`config.mk`:
```
export PLATFORM = ihp-sg13g2
export DESIGN_NAME = apb_master
export DESIGN_NICKNAME = d
export VERILOG_FILES = /design/src/rtl/apb_pkg.sv /design/src/rtl/apb_wait_timer.sv /design/src/rtl/apb_master.sv
export SDC_FILE = /design/constraint.sdc
export NUM_CORES = 1
export LEC_CHECK = 0
export ABC_AREA = 1
export ABC_CLOCK_PERIOD_IN_PS = 1350
export BUFFER_PORTS_ARGS = -buffer_cell sg13g2_buf_2
export CAP_MARGIN = 20
export CORE_MARGIN = 17
export CORE_UTILIZATION = 50
export CTS_BUF_LIST = sg13g2_buf_16
export CTS_CLUSTER_DIAMETER = 30
export CTS_CLUSTER_SIZE = 7
export DETAILED_ROUTE_END_ITERATION = 10
export PLACE_DENSITY_LB_ADDON = 0.05
export SETUP_SLACK_MARGIN = 0.02
export SKIP_CTS_REPAIR_TIMING = 1
export SYNTH_ARGS = -nofsm -noshare
export SYNTH_HDL_FRONTEND = slang
export SYNTH_HIERARCHICAL = 1
export SYNTH_SLANG_ARGS = --single-unit
```
`constraint.sdc`:
```
create_clock -name clk -period 1.35 [get_ports clk]
set_clock_uncertainty 0.05 [all_clocks]
set_input_delay 0.27 -clock clk [delete_from_list [all_inputs] [get_ports clk]]
set_output_delay 0.27 -clock clk [all_outputs]
set_load 0.02 [all_outputs]
```
`src/rtl/apb_pkg.sv`:
```
// Shared APB definitions: transfer state encoding and default bus widths,
// common to the master and the matching slave.
package apb_pkg;

  typedef enum logic [1:0] {
    IDLE   = 2'd0,
    SETUP  = 2'd1,
    ACCESS = 2'd2
  } apb_state_e;

  localparam int APB_ADDR_W = 5;
  localparam int APB_DATA_W = 32;

endpackage

```
`src/rtl/apb_wait_timer.sv`:
```
// Counts ACCESS cycles spent waiting on pready; flags the last permitted cycle
// so the master can abort instead of stalling forever.
module apb_wait_timer #(
  parameter int TIMEOUT = 16,
  parameter int CNT_W   = 8
) (
  input  logic clk,
  input  logic resetn,
  input  logic clear,
  input  logic enable,
  output logic expired
);

  localparam logic [CNT_W-1:0] CNT_ZERO = {CNT_W{1'b0}};
  localparam logic [CNT_W-1:0] CNT_ONE  = {{(CNT_W-1){1'b0}}, 1'b1};
  localparam logic [CNT_W-1:0] CNT_LAST = CNT_W'(TIMEOUT - 1);

  logic [CNT_W-1:0] cnt_r;

  // Wait-cycle counter: holds the number of completed wait cycles in ACCESS
  always_ff @(posedge clk) begin
    if (!resetn) begin
      cnt_r <= CNT_ZERO;
    end else if (clear) begin
      cnt_r <= CNT_ZERO;
    end else if (enable) begin
      cnt_r <= cnt_r + CNT_ONE;
    end else begin
      cnt_r <= cnt_r;
    end
  end

  // Current ACCESS cycle is the TIMEOUT-th one
  assign expired = (cnt_r == CNT_LAST);

endmodule

```
`src/rtl/apb_master.sv`:
```
// APB master: turns single commands into SETUP/ACCESS bus transfers and
// returns a one-cycle response pulse, aborting slaves that never assert pready.
module apb_master
  import apb_pkg::*;
#(
  parameter int ADDR_W  = APB_ADDR_W,
  parameter int DATA_W  = APB_DATA_W,
  parameter int TIMEOUT = 16
) (
  input  logic              clk,
  input  logic              resetn,
  input  logic              cmd_valid,
  output logic              cmd_ready,
  input  logic              cmd_write,
  input  logic [ADDR_W-1:0] cmd_addr,
  input  logic [DATA_W-1:0] cmd_wdata,
  output logic              rsp_valid,
  output logic [DATA_W-1:0] rsp_rdata,
  output logic              rsp_err,
  output logic              rsp_timeout,
  output logic              psel,
  output logic              penable,
  output logic              pwrite,
  output logic [ADDR_W-1:0] paddr,
  output logic [DATA_W-1:0] pwdata,
  input  logic              pready,
  input  logic              pslverr,
  input  logic [DATA_W-1:0] prdata
);

  apb_state_e        state_r;
  apb_state_e        next_s;
  logic              psel_r;
  logic              penable_r;
  logic              pwrite_r;
  logic [ADDR_W-1:0] paddr_r;
  logic [DATA_W-1:0] pwdata_r;
  logic              rsp_valid_r;
  logic [DATA_W-1:0] rsp_rdata_r;
  logic              rsp_err_r;
  logic              rsp_timeout_r;
  logic              expired_s;
  logic              complete_s;
  logic              abort_s;
  logic              accept_s;
  logic              timer_clear_s;
  logic              timer_enable_s;

  apb_wait_timer #(
    .TIMEOUT (TIMEOUT),
    .CNT_W   (8)
  ) u_wait_timer (
    .clk     (clk),
    .resetn  (resetn),
    .clear   (timer_clear_s),
    .enable  (timer_enable_s),
    .expired (expired_s)
  );

  // Handshake and termination decodes; cmd_ready is forced low while in reset
  always_comb begin
    cmd_ready      = resetn && (state_r == IDLE);
    accept_s       = cmd_valid && cmd_ready;
    complete_s     = (state_r == ACCESS) && pready;
    abort_s        = (state_r == ACCESS) && !pready && expired_s;
    timer_clear_s  = (state_r != ACCESS);
    timer_enable_s = (state_r == ACCESS) && !pready;
  end

  // Next-state logic for the transfer sequencer
  always_comb begin
    next_s = state_r;
    case (state_r)
      IDLE: begin
        if (accept_s) begin
          next_s = SETUP;
        end else begin
          next_s = IDLE;
        end
      end
      SETUP: begin
        next_s = ACCESS;
      end
      ACCESS: begin
        if (complete_s || abort_s) begin
          next_s = IDLE;
        end else begin
          next_s = ACCESS;
        end
      end
      default: begin
        next_s = IDLE;
      end
    endcase
  end

  // State register plus registered bus controls derived from the next state
  always_ff @(posedge clk) begin
    if (!resetn) begin
      state_r   <= IDLE;
      psel_r    <= 1'b0;
      penable_r <= 1'b0;
    end else begin
      state_r   <= next_s;
      psel_r    <= (next_s != IDLE);
      penable_r <= (next_s == ACCESS);
    end
  end

  // Address/data capture; held unchanged from acceptance until the next command
  always_ff @(posedge clk) begin
    if (!resetn) begin
      pwrite_r <= 1'b0;
      paddr_r  <= {ADDR_W{1'b0}};
      pwdata_r <= {DATA_W{1'b0}};
    end else if (accept_s) begin
      pwrite_r <= cmd_write;
      paddr_r  <= cmd_addr;
      pwdata_r <= cmd_wdata;
    end else begin
      pwrite_r <= pwrite_r;
      paddr_r  <= paddr_r;
      pwdata_r <= pwdata_r;
    end
  end

  // Response pulse; slave outputs are only trusted in the pready cycle
  always_ff @(posedge clk) begin
    if (!resetn) begin
      rsp_valid_r   <= 1'b0;
      rsp_err_r     <= 1'b0;
      rsp_timeout_r <= 1'b0;
      rsp_rdata_r   <= {DATA_W{1'b0}};
    end else if (complete_s) begin
      rsp_valid_r   <= 1'b1;
      rsp_err_r     <= pslverr;
      rsp_timeout_r <= 1'b0;
      rsp_rdata_r   <= pwrite_r ? {DATA_W{1'b0}} : prdata;
    end else if (abort_s) begin
      rsp_valid_r   <= 1'b1;
      rsp_err_r     <= 1'b1;
      rsp_timeout_r <= 1'b1;
      rsp_rdata_r   <= {DATA_W{1'b0}};
    end else begin
      rsp_valid_r   <= 1'b0;
      rsp_err_r     <= 1'b0;
      rsp_timeout_r <= 1'b0;
      rsp_rdata_r   <= {DATA_W{1'b0}};
    end
  end

  assign psel        = psel_r;
  assign penable     = penable_r;
  assign pwrite      = pwrite_r;
  assign paddr       = paddr_r;
  assign pwdata      = pwdata_r;
  assign rsp_valid   = rsp_valid_r;
  assign rsp_rdata   = rsp_rdata_r;
  assign rsp_err     = rsp_err_r;
  assign rsp_timeout = rsp_timeout_r;

endmodule

```
==> results.json, run 1 <==
{
  "status": "complete, but fails checks",
  "failed_checks": "fanout limit",
  "drc_errors": 0,
  "startpoint_type": "flop",
  "pre_cts_slack_ns": 0.168,
  "ys_seq_area_share_pct": 59.7,
  "syn_to_final_growth_pct": 41.3,
  "utilization_pct": 73.3,
  "slew-limit-headroom_pct": 91.9,
  "max_cap_viol_count": 0,
  "fin_tns_setup_ns": 0,
  "dpl.hpwl_mm": 11.2,
  "synth_cells": 395,
  "core_um2": 13300,
  "wl_metal4_um": 220,
  "h-tree-depth": 4,
  "rsz0062_at_grt": "no",
  "dpl_cell_area_um2": 8910,
  "clk_pin_slew_ns": 0.02,
  "ant_nets": 0,
  "nFillCells": 641,
  "synth-seq-cells": 84,
  "yosysWarnings": 4,
  "clock_path_buffers": 2,
  "drive_gt1_share_pct": 31.4,
  "grt-ovfl-total": 0,
  "clock-root-buffer": "buf_16",
  "hold_path_class": "input port to flop",
  "synth.distinct_cells": 20,
  "final_hold_viol_count": 0,
  "worst-slew-pin-transition_ns": 0.204,
  "seq_area_um2": 4120,
  "drv_fanout": 1,
  "avgSynthCellArea_um2": 17.5,
  "multiInputGateArea_um2": 2210,
  "p_leak_nw": 284,
  "start_util_pct": 51.9,
  "drtIter0Drc": 90,
  "rows": 30,
  "finalSetupViolCount": 0,
  "wl_per_cell_um": 20.4,
  "clkSinkCount": 84,
  "tapCellCount": 0,
  "clk_latency_ns": 0.21,
  "finalCriticalPeriod_ns": 1.16,
  "critPathRequiredTime_ns": 1.39,
  "cp-end-kind": "flop",
  "power.density_nw_per_um2": 685,
  "grt_usage_pct": 8.25,
  "antenna_cells": 0,
  "finalCritPeriodShare_pct": 85.9,
  "dieArea_um2": 22900,
  "antenna_found_initial": 0,
  "port_buffers": 150,
  "grt_pass1_vias": 3230,
  "wl_metal2_mm": 7.79,
  "first_pass_iters": 4,
  "grt_max_degree": 17,
  "grt_pass1_wl_mm": 21.5,
  "gp_congestion": 0.562,
  "drv_slew": 0,
  "ios": 151,
  "drt-total-wl_mm": 13.7,
  "path_max_fanout": 8,
  "max-vdd-ir-drop_v": 0.00611,
  "r2r_slack_ns": 0.19,
  "cp.arrival_ns": 1.20,
  "clock.fmax_mhz": 862,
  "fin_nets": 738,
  "fin_ws_ns": 0.190,
  "tritoncts": "built",
  "dieHeight_um": 151,
  "die_x_um": 151,
  "path_class": "flop to flop",
  "fin_area_um2": 9740,
  "cts_made_buffers": 17,
  "metal3_length_mm": 5.72,
  "vias": 3067,
  "syn_area_um2": 6890,
  "viasPerCell": 4.56
}
## Yosys cell counts
master	n	area (um2)
and2_1	1	9.07
buf_1	12	87.1
buf_2	9	81.6
buf_8	4	94.3
dfrbpq_1	84	4120
inv_1	51	278
inv_4	1	10.9
nand2_1	48	348
nand2_2	4	43.5
nand2b_1	38	345
nand3_1	5	45.4
nand4_1	40	435
nor2_1	9	65.3
nor2_2	2	21.8
nor2b_1	43	390
nor2b_2	30	381
nor3_1	8	72.6
nor3_2	2	32.7
nor4_1	2	21.8
tiehi	2	14.5
## stage by stage
step                      hold slack [ns]  total power [mW]  cells
after floorplan                     0.244              3.86    477
after global placement              0.256              4.05    644
after detailed placement            0.265              4.06    644
after CTS                           0.144              6.71    673
after global routing                0.143              6.87    673
final                               0.168              6.67    673
## state kept, by name (all words and copies together), names as in the netlist
signal,count
u_wait_timer/cnt_r,8
rsp_err,1
pwrite,1
state_r,2
psel,1
pwdata,32
rsp_timeout,1
rsp_rdata,32
paddr,5
rsp_valid,1
## layer usage
| metal | up-vias | share of wire, % | track usage (%) |
|---|---|---|---|
| Metal5 | - | 0.10 | 0 |
| Metal2 | 1262 | 57 | 21.6 |
| Metal4 | 2 | 1.6 | 0 |
| Metal1 | 1759 | - | - |
| Metal3 | 44 | 42 | 12.5 |
## cell type report
type                       instances  area share, %
tie                               84           6.26
multi-input combinational        232           22.7
clock buffer                      17           7.92
clock inverter                    12          0.671
timing repair buffer             192           17.2
sequential                        84           42.2
inverter                          52           2.96
## cell usage in the layout (no fill, tap or decap), types with 2 or more instances in the layout
cell type | synthesis | routed
nor3_2 | 2 | 2
nor2b_2 | 30 | 30
dfrbpq_1 | 84 | 84
nor2_1 | 9 | 9
nor4_1 | 2 | 2
inv_1 | 51 | 63
tiehi | 2 | 84
nand2_2 | 4 | 4
nand4_1 | 40 | 40
nand3_1 | 5 | 5
buf_16 | 0 | 17
nand2_1 | 48 | 48
buf_1 | 12 | 37
buf_2 | 9 | 154
nor3_1 | 8 | 8
nor2b_1 | 43 | 43
nand2b_1 | 38 | 38
nor2_2 | 2 | 2
## report_power, final
group / internal, mW / switching, mW / total, mW
combinational: 0.262 / 0.255 / 0.516
sequential: 3.49 / 0.0298 / 3.52
clock: 1.84 / 0.794 / 2.64
total: 5.59 / 1.08 / 6.67
## final timing paths
path	endpoint	depth (start not counted)	from
setup / recovery	pwdata[29]	6	state_r[1]
hold / removal	rsp_rdata[31]	2	prdata[31]
setup reg to reg	pwdata[29]	6	state_r[1]
hold reg to reg	u_wait_timer/cnt_r[2]	2	u_wait_timer/cnt_r[2]
## worst max-delay path, stage by stage (launching register included)
cell and delay, ns:
dfrbpq_1 0.22, nor2_2 0.15, nand3_1 0.16, buf_2 0.15, buf_1 0.15, nand2b_1 0.07, nor2b_1 0.09
## kinds of logic (layout without fill, tap and decap cells)
logic type / count (synthesis) / in the layout / synth area share, %
AND/OR/NAND/NOR: 232 / 232 / 32.1
flip-flops: 84 / 84 / 59.7
buffers and inverters: 77 / 273 / 8.00
other: 2 / 84 / 0.211
No activity file was read; power rests on OpenSTA's default activity.
==> inputs of run 2 (changes only) <==
--- a/config.mk
+++ b/config.mk
@@ -6,7 +6,7 @@
 export NUM_CORES = 1
 export LEC_CHECK = 0
 export ABC_AREA = 1
-export ABC_CLOCK_PERIOD_IN_PS = 1350
+export ABC_CLOCK_PERIOD_IN_PS = 1190
 export BUFFER_PORTS_ARGS = -buffer_cell sg13g2_buf_2
 export CAP_MARGIN = 20
 export CORE_MARGIN = 17
==> constraint.sdc (replaced) <==
create_clock -name clk -period 1.19 [get_ports clk]
set_clock_uncertainty 0.05 [all_clocks]
set_input_delay 0.238 -clock clk [delete_from_list [all_inputs] [get_ports clk]]
set_output_delay 0.238 -clock clk [all_outputs]
set_load 0.02 [all_outputs]
==> run 2 against run 1 <==
Effect of this change: the run still ends with fanout limit unresolved; count of clock-buffer cells in the layout did not move; first-iteration DRC count rose by 33%; sequential cell count did not move; non-clock buffer count rose by 10; die area did not move.
==> results.json, run 2 (synthesized netlist as in run 1, its figures left out) <==
{
  "drc_errors": 0,
  "power.density_nw_per_um2": 767,
  "finalCriticalPeriod_ns": 1.05,
  "finalCritPeriodShare_pct": 88.1,
  "cp-end-kind": "flop",
  "dieHeight_um": 151,
  "gp_congestion": 0.564,
  "first_pass_iters": 4,
  "antenna_found_initial": 0,
  "cts_made_buffers": 17,
  "critPathRequiredTime_ns": 1.23,
  "antenna_cells": 0,
  "ant_nets": 0,
  "grt-ovfl-total": 0,
  "multiInputGateArea_um2": 2240,
  "wl_per_cell_um": 21.0,
  "syn_to_final_growth_pct": 43.8,
  "path_class": "flop to flop",
  "most-common-layout-cells": "buf_2 (162), dfrbpq_1 (84), tiehi (84), inv_1 (63), nand2_1 (47)",
  "clock.fmax_mhz": 953,
  "clkSinkCount": 84,
  "clock-root-buffer": "buf_16",
  "power.internal_mw": 6.36,
  "core_um2": 13300,
  "drt-total-wl_mm": 14.4,
  "die_x_um": 151,
  "final_hold_viol_count": 0,
  "worst-slew-pin-transition_ns": 0.192,
  "drv_fanout": 1,
  "failed_checks": "fanout limit",
  "switching_share_pct": 16.2,
  "drive_gt1_share_pct": 33.2,
  "grt_pass1_vias": 3326,
  "p_comb_share_pct": 8.1,
  "path_max_fanout": 5,
  "vias": 3121,
  "p_leak_nw": 281,
  "fin_tns_setup_ns": 0,
  "utilization_pct": 74.6,
  "hold_path_class": "input port to flop",
  "tritoncts": "built",
  "slew-limit-headroom_pct": 92.3,
  "grt_pass1_wl_mm": 22.1,
  "dieArea_um2": 22900,
  "final_common_cell": "buf_2",
  "seq_area_um2": 4120,
  "clk_latency_ns": 0.21,
  "finalPower_mw": 7.60,
  "max-vdd-ir-drop_v": 0.0208,
  "h-tree-depth": 4,
  "max_cap_viol_count": 0,
  "cp.arrival_ns": 1.09,
  "drtIter0Drc": 120,
  "viasPerCell": 4.57,
  "ios": 151,
  "grt_max_degree": 17,
  "finalSetupViolCount": 0,
  "startpoint_type": "flop",
  "rows": 30,
  "nFillCells": 603,
  "clock_path_buffers": 2,
  "rsz0062_at_grt": "no",
  "start_util_pct": 51.9,
  "fin_nets": 748,
  "clk_pin_slew_ns": 0.02,
  "status": "complete, but fails checks",
  "pwr-share-seq_pct": 52.6,
  "dpl.hpwl_mm": 11.7,
  "clock_power_share_pct": 39.4,
  "port_buffers": 150,
  "p_sw_mw": 1.23,
  "drv_slew": 0,
  "grt_usage_pct": 8.56,
  "tapCellCount": 0
}
run 2: cell types whose count changed in the layout (fill, tap and decap cells not counted), sizes merged:
cell | before | now
buf | 209 | 219
run 2: worst max-delay path: stages (launching register included):
cell,delay [ns]
dfrbpq_1,0.23
inv_1,0.07
nor3_2,0.09
inv_1,0.08
nor3_2,0.17
and2_1,0.14
nor2_1,0.04
nor2_1,0.05
run 2: final cells by class:
| type | count | area share [%] |
|---|---|---|
| clock inverter | 12 | 0.659 |
| sequential | 84 | 41.5 |
| timing repair buffer | 202 | 18.4 |
| tie | 84 | 6.15 |
| clock buffer | 17 | 7.78 |
| inverter | 52 | 2.91 |
| multi-input combinational | 232 | 22.6 |
run 2: through the flow:
stage	instances	instance area, um2	hold slack, ns	setup WS (ns)
finish	683	9910	0.132	0.141
detailed placement	654	9040	0.268	0.0214
global route	683	9910	0.110	0.0199
global placement	652	9030	0.259	0.106
floorplan	477	7490	0.244	0.0562
CTS	683	9880	0.119	0.0353
run 2: path summary, 6_finish.rpt:
| path | end | cells past startpoint | slack, ns | start |
|---|---|---|---|---|
| worst max register to register | u_wait_timer/cnt_r[6] | 7 | 0.14 | state_r[1] |
| worst min-delay path | rsp_rdata[31] | 2 | 0.13 | prdata[31] |
| worst min register to register | u_wait_timer/cnt_r[5] | 2 | 0.28 | u_wait_timer/cnt_r[5] |
| worst max-delay path | u_wait_timer/cnt_r[6] | 7 | 0.14 | state_r[1] |
run 2: power by group through the flow:
stage                     Combinational (mW)  Sequential (mW)  Clock (mW)
final                                  0.612             3.99        2.99
after global routing                   0.673             4.00        3.13
after CTS                              0.613             3.99        3.04
after detailed placement               0.610             4.02           0
after global placement                 0.598             4.02           0
after floorplan                        0.309             4.07           0
run 2: metal layers:
| metal | GRT usage (%) | up-vias | wire length (um) |
|---|---|---|---|
| Metal1 | - | 1783 | - |
| Metal2 | 22.9 | 1294 | 8240 |
| Metal4 | 0 | 0 | 235 |
| Metal5 | 0 | - | 0 |
| Metal3 | 12.6 | 44 | 5880 |
==> inputs of run 3 (changes only) <==
--- a/config.mk
+++ b/config.mk
@@ -10,7 +10,7 @@
 export BUFFER_PORTS_ARGS = -buffer_cell sg13g2_buf_2
 export CAP_MARGIN = 20
 export CORE_MARGIN = 17
-export CORE_UTILIZATION = 50
+export CORE_UTILIZATION = 48
 export CTS_BUF_LIST = sg13g2_buf_16
 export CTS_CLUSTER_DIAMETER = 30
 export CTS_CLUSTER_SIZE = 7
@@ -20,5 +20,4 @@
 export SKIP_CTS_REPAIR_TIMING = 1
 export SYNTH_ARGS = -nofsm -noshare
 export SYNTH_HDL_FRONTEND = slang
-export SYNTH_HIERARCHICAL = 1
 export SYNTH_SLANG_ARGS = --single-unit
==> constraint.sdc (replaced) <==
create_clock -name clk -period 1.19 [get_ports clk]
set_clock_uncertainty 0.05 [all_clocks]
set_input_delay 0 -clock clk [delete_from_list [all_inputs] [get_ports clk]]
set_output_delay 0 -clock clk [all_outputs]
set_load 0.02 [all_outputs]
==> run 3 against run 2 <==
Effect of this change: the flow finishes with violations (hold timing, fanout limit); global-route usage shrank 0.64 points; wire length grew 1.3%; cell count shrank 5.0%; non-clock buffer count grew 50; critical path type unchanged.
==> results.json, run 3 <==
{
  "critPathRequiredTime_ns": 1.21,
  "synth_mux_area_share_pct": 0,
  "critical_path.max_stage_delay_ns": 0.22,
  "slew-limit-headroom_pct": 92.7,
  "synth-compound-area-share_pct": 12.1,
  "synthSimpleGateAreaFrac_pct": 10.7,
  "yosys.area.top_type": "dfrbpq_1",
  "p_leak_nw": 203,
  "max-vdd-ir-drop_v": 0.00624,
  "clk_pin_slew_ns": 0.03,
  "synth_cells": 303,
  "dpl.cell_count": 547,
  "drt-total-wl_mm": 14.5,
  "cp.arrival_ns": 1.11,
  "startpoint_type": "flop",
  "dieHeight_um": 145,
  "port_buffers": 150,
  "cp_slowest_cell": "dfrbpq_1",
  "ios": 151,
  "synthXorXnorAreaFrac_pct": 0,
  "drive_gt1_share_pct": 28.2,
  "yosysWarnings": 1,
  "clock.fmax_mhz": 917,
  "r2r-start": "state_r[0]",
  "yosysMostFrequentCell": "dfrbpq_1",
  "cts_made_buffers": 17,
  "core_um2": 11700,
  "final_common_cell": "buf_2",
  "vias": 2983,
  "wl_per_cell_um": 22.4,
  "die_x_um": 145,
  "syn_area_um2": 5930,
  "grt_pass1_vias": 2629,
  "antenna_cells": 0,
  "h-tree-depth": 4,
  "start_util_pct": 50.7,
  "synth_area_leaders": "dfrbpq_1 (69%), o21ai_1 (6.1%), a21oi_1 (6.0%), nor2b_1 (5.4%), inv_1 (4.3%)",
  "rows": 28,
  "status": "complete, but fails checks",
  "holdWs_ns": -0.0312,
  "synth_commonest_cells": "dfrbpq_1 (84), inv_1 (47), o21ai_1 (40)",
  "crit_chain": "nor3_1, nand3_1, buf_4, buf_1, nor2b_1",
  "antenna_found_initial": 0,
  "fin_nets": 714,
  "drv_slew": 0,
  "ys_seq_area_share_pct": 69.4,
  "power.density_nw_per_um2": 760,
  "clock-root-buffer": "buf_16",
  "worst-slew-pin-transition_ns": 0.183,
  "hp-start": "cmd_wdata[2]",
  "finalCriticalPeriod_ns": 1.09,
  "worstReg2RegEnd": "rsp_rdata[25]",
  "clk_latency_ns": 0.21,
  "most-common-layout-cells": "buf_2 (154), tiehi (84), dfrbpq_1 (83), dlygate4sd3_1 (71), inv_1 (59)",
  "fin_tns_setup_ns": 0,
  "clock_path_buffers": 2,
  "hold_path_class": "input port to flop",
  "synth.distinct_cells": 17,
  "drtIter0Drc": 138,
  "dpl.hpwl_mm": 9.62,
  "first_pass_iters": 4,
  "dieArea_um2": 21100,
  "ant_nets": 0,
  "drc_errors": 0,
  "grt_pass1_wl_mm": 18.1,
  "rsz0062_at_grt": "no",
  "finalSetupViolCount": 0,
  "path_class": "flop to flop",
  "grt-ovfl-total": 0,
  "synth-seq-cells": 84,
  "max_cap_viol_count": 0,
  "synth_comb_area_leader": "compound AO/OA/AOI/OAI gates",
  "tapCellCount": 0,
  "tritoncts": "built",
  "r2r_slack_ns": 0.1,
  "viasPerCell": 4.60,
  "hold_depth": 3,
  "final_hold_viol_count": 2,
  "avgSynthCellArea_um2": 19.6,
  "grt_usage_pct": 7.91,
  "path_max_fanout": 8,
  "finalCritPeriodShare_pct": 91.6,
  "holdPathEnd": "pwdata[2]",
  "synth_ff_type": "dfrbpq_1",
  "drv_fanout": 1,
  "failed_checks": "hold timing, fanout limit",
  "utilization_pct": 85.4,
  "stdcell_count": 649,
  "clkSinkCount": 84,
  "grt_max_degree": 17,
  "gp_congestion": 0.558,
  "reg2regPathDepth": 5,
  "cp-end-kind": "flop",
  "finalPower_mw": 7.58,
  "yosysTopAreaCellShare_pct": 69.4,
  "syn_to_final_growth_pct": 68.3
}
==> run 3: cell count changes in the layout (fill, tap and decap cells not counted), moves of 4 or more <==
cell and change:
o21ai_1 +40, nand2_1 -41, nor2b_1 -8, nand2b_1 -38
nor2b_2 -30, dlygate4sd3_1 +71, nand2_2 -4, inv_1 -4
buf_1 -10, nand4_1 -40, a21oi_1 +39, buf_2 -8
==> run 3: cell type report <==
| type | instances | area (um2) |
|---|---|---|
| multi-input combinational | 150 | 1370 |
| timing repair buffer | 252 | 2770 |
| clock buffer | 17 | 771 |
| sequential | 84 | 4120 |
| tie | 84 | 610 |
| fill | 396 | 1710 |
| clock inverter | 12 | 65.3 |
| inverter | 50 | 281 |
==> run 3: stage by stage <==
step,area (um2),worst slack [ns]
2_1_floorplan,6530,0.128
3_3_place_gp,7950,0.154
3_5_place_dp,7950,0.112
4_1_cts,8790,0.0811
5_1_grt,9980,0.00798
6_report,9980,0.0998
==> run 3: power by group <==
group | internal, mW | total, mW | switching, mW
Clock | 2.09 | 3.00 | 0.913
Sequential | 3.96 | 3.99 | 0.0323
Combinational | 0.311 | 0.582 | 0.271
Total | 6.36 | 7.58 | 1.22
==> run 3: routing by layer <==
| metal | vias to the layer above | routed length, um | track usage (%) |
|---|---|---|---|
| Metal2 | 1294 | 8430 | 20.4 |
| Metal1 | 1628 | - | - |
| Metal3 | 59 | 5810 | 12.2 |
| Metal4 | 2 | 283 | 0 |
| Metal5 | - | 7 | 0 |
==> run 3: worst max-delay path by stage <==
stage                            end  depth (start not counted)             startpoint  slack, ns
6_report               rsp_rdata[25]                          5             state_r[0]        0.1
5_1_grt        u_wait_timer.cnt_r[7]                          6  u_wait_timer.cnt_r[0]      0.008
4_1_cts                 rsp_rdata[1]                          6             state_r[1]       0.08
3_5_place_dp            rsp_rdata[1]                          6             state_r[1]       0.11
3_3_place_gp            rsp_rdata[2]                          6             state_r[1]       0.15
2_1_floorplan  u_wait_timer.cnt_r[7]                          6             state_r[1]       0.13
==> run 3: kinds of logic after synthesis <==
kind of cell | Yosys count
compound gates | 79
buf+inv | 68
flops | 84
other cells | 1
simple gates | 71
==> run 3: worst max-delay path: cells and delay by family, from the launching register on <==
family | cells | cell delay, ns
DFF | 1 | 0.22
buffers and inverters | 2 | 0.25
and+or+nand+nor | 3 | 0.43
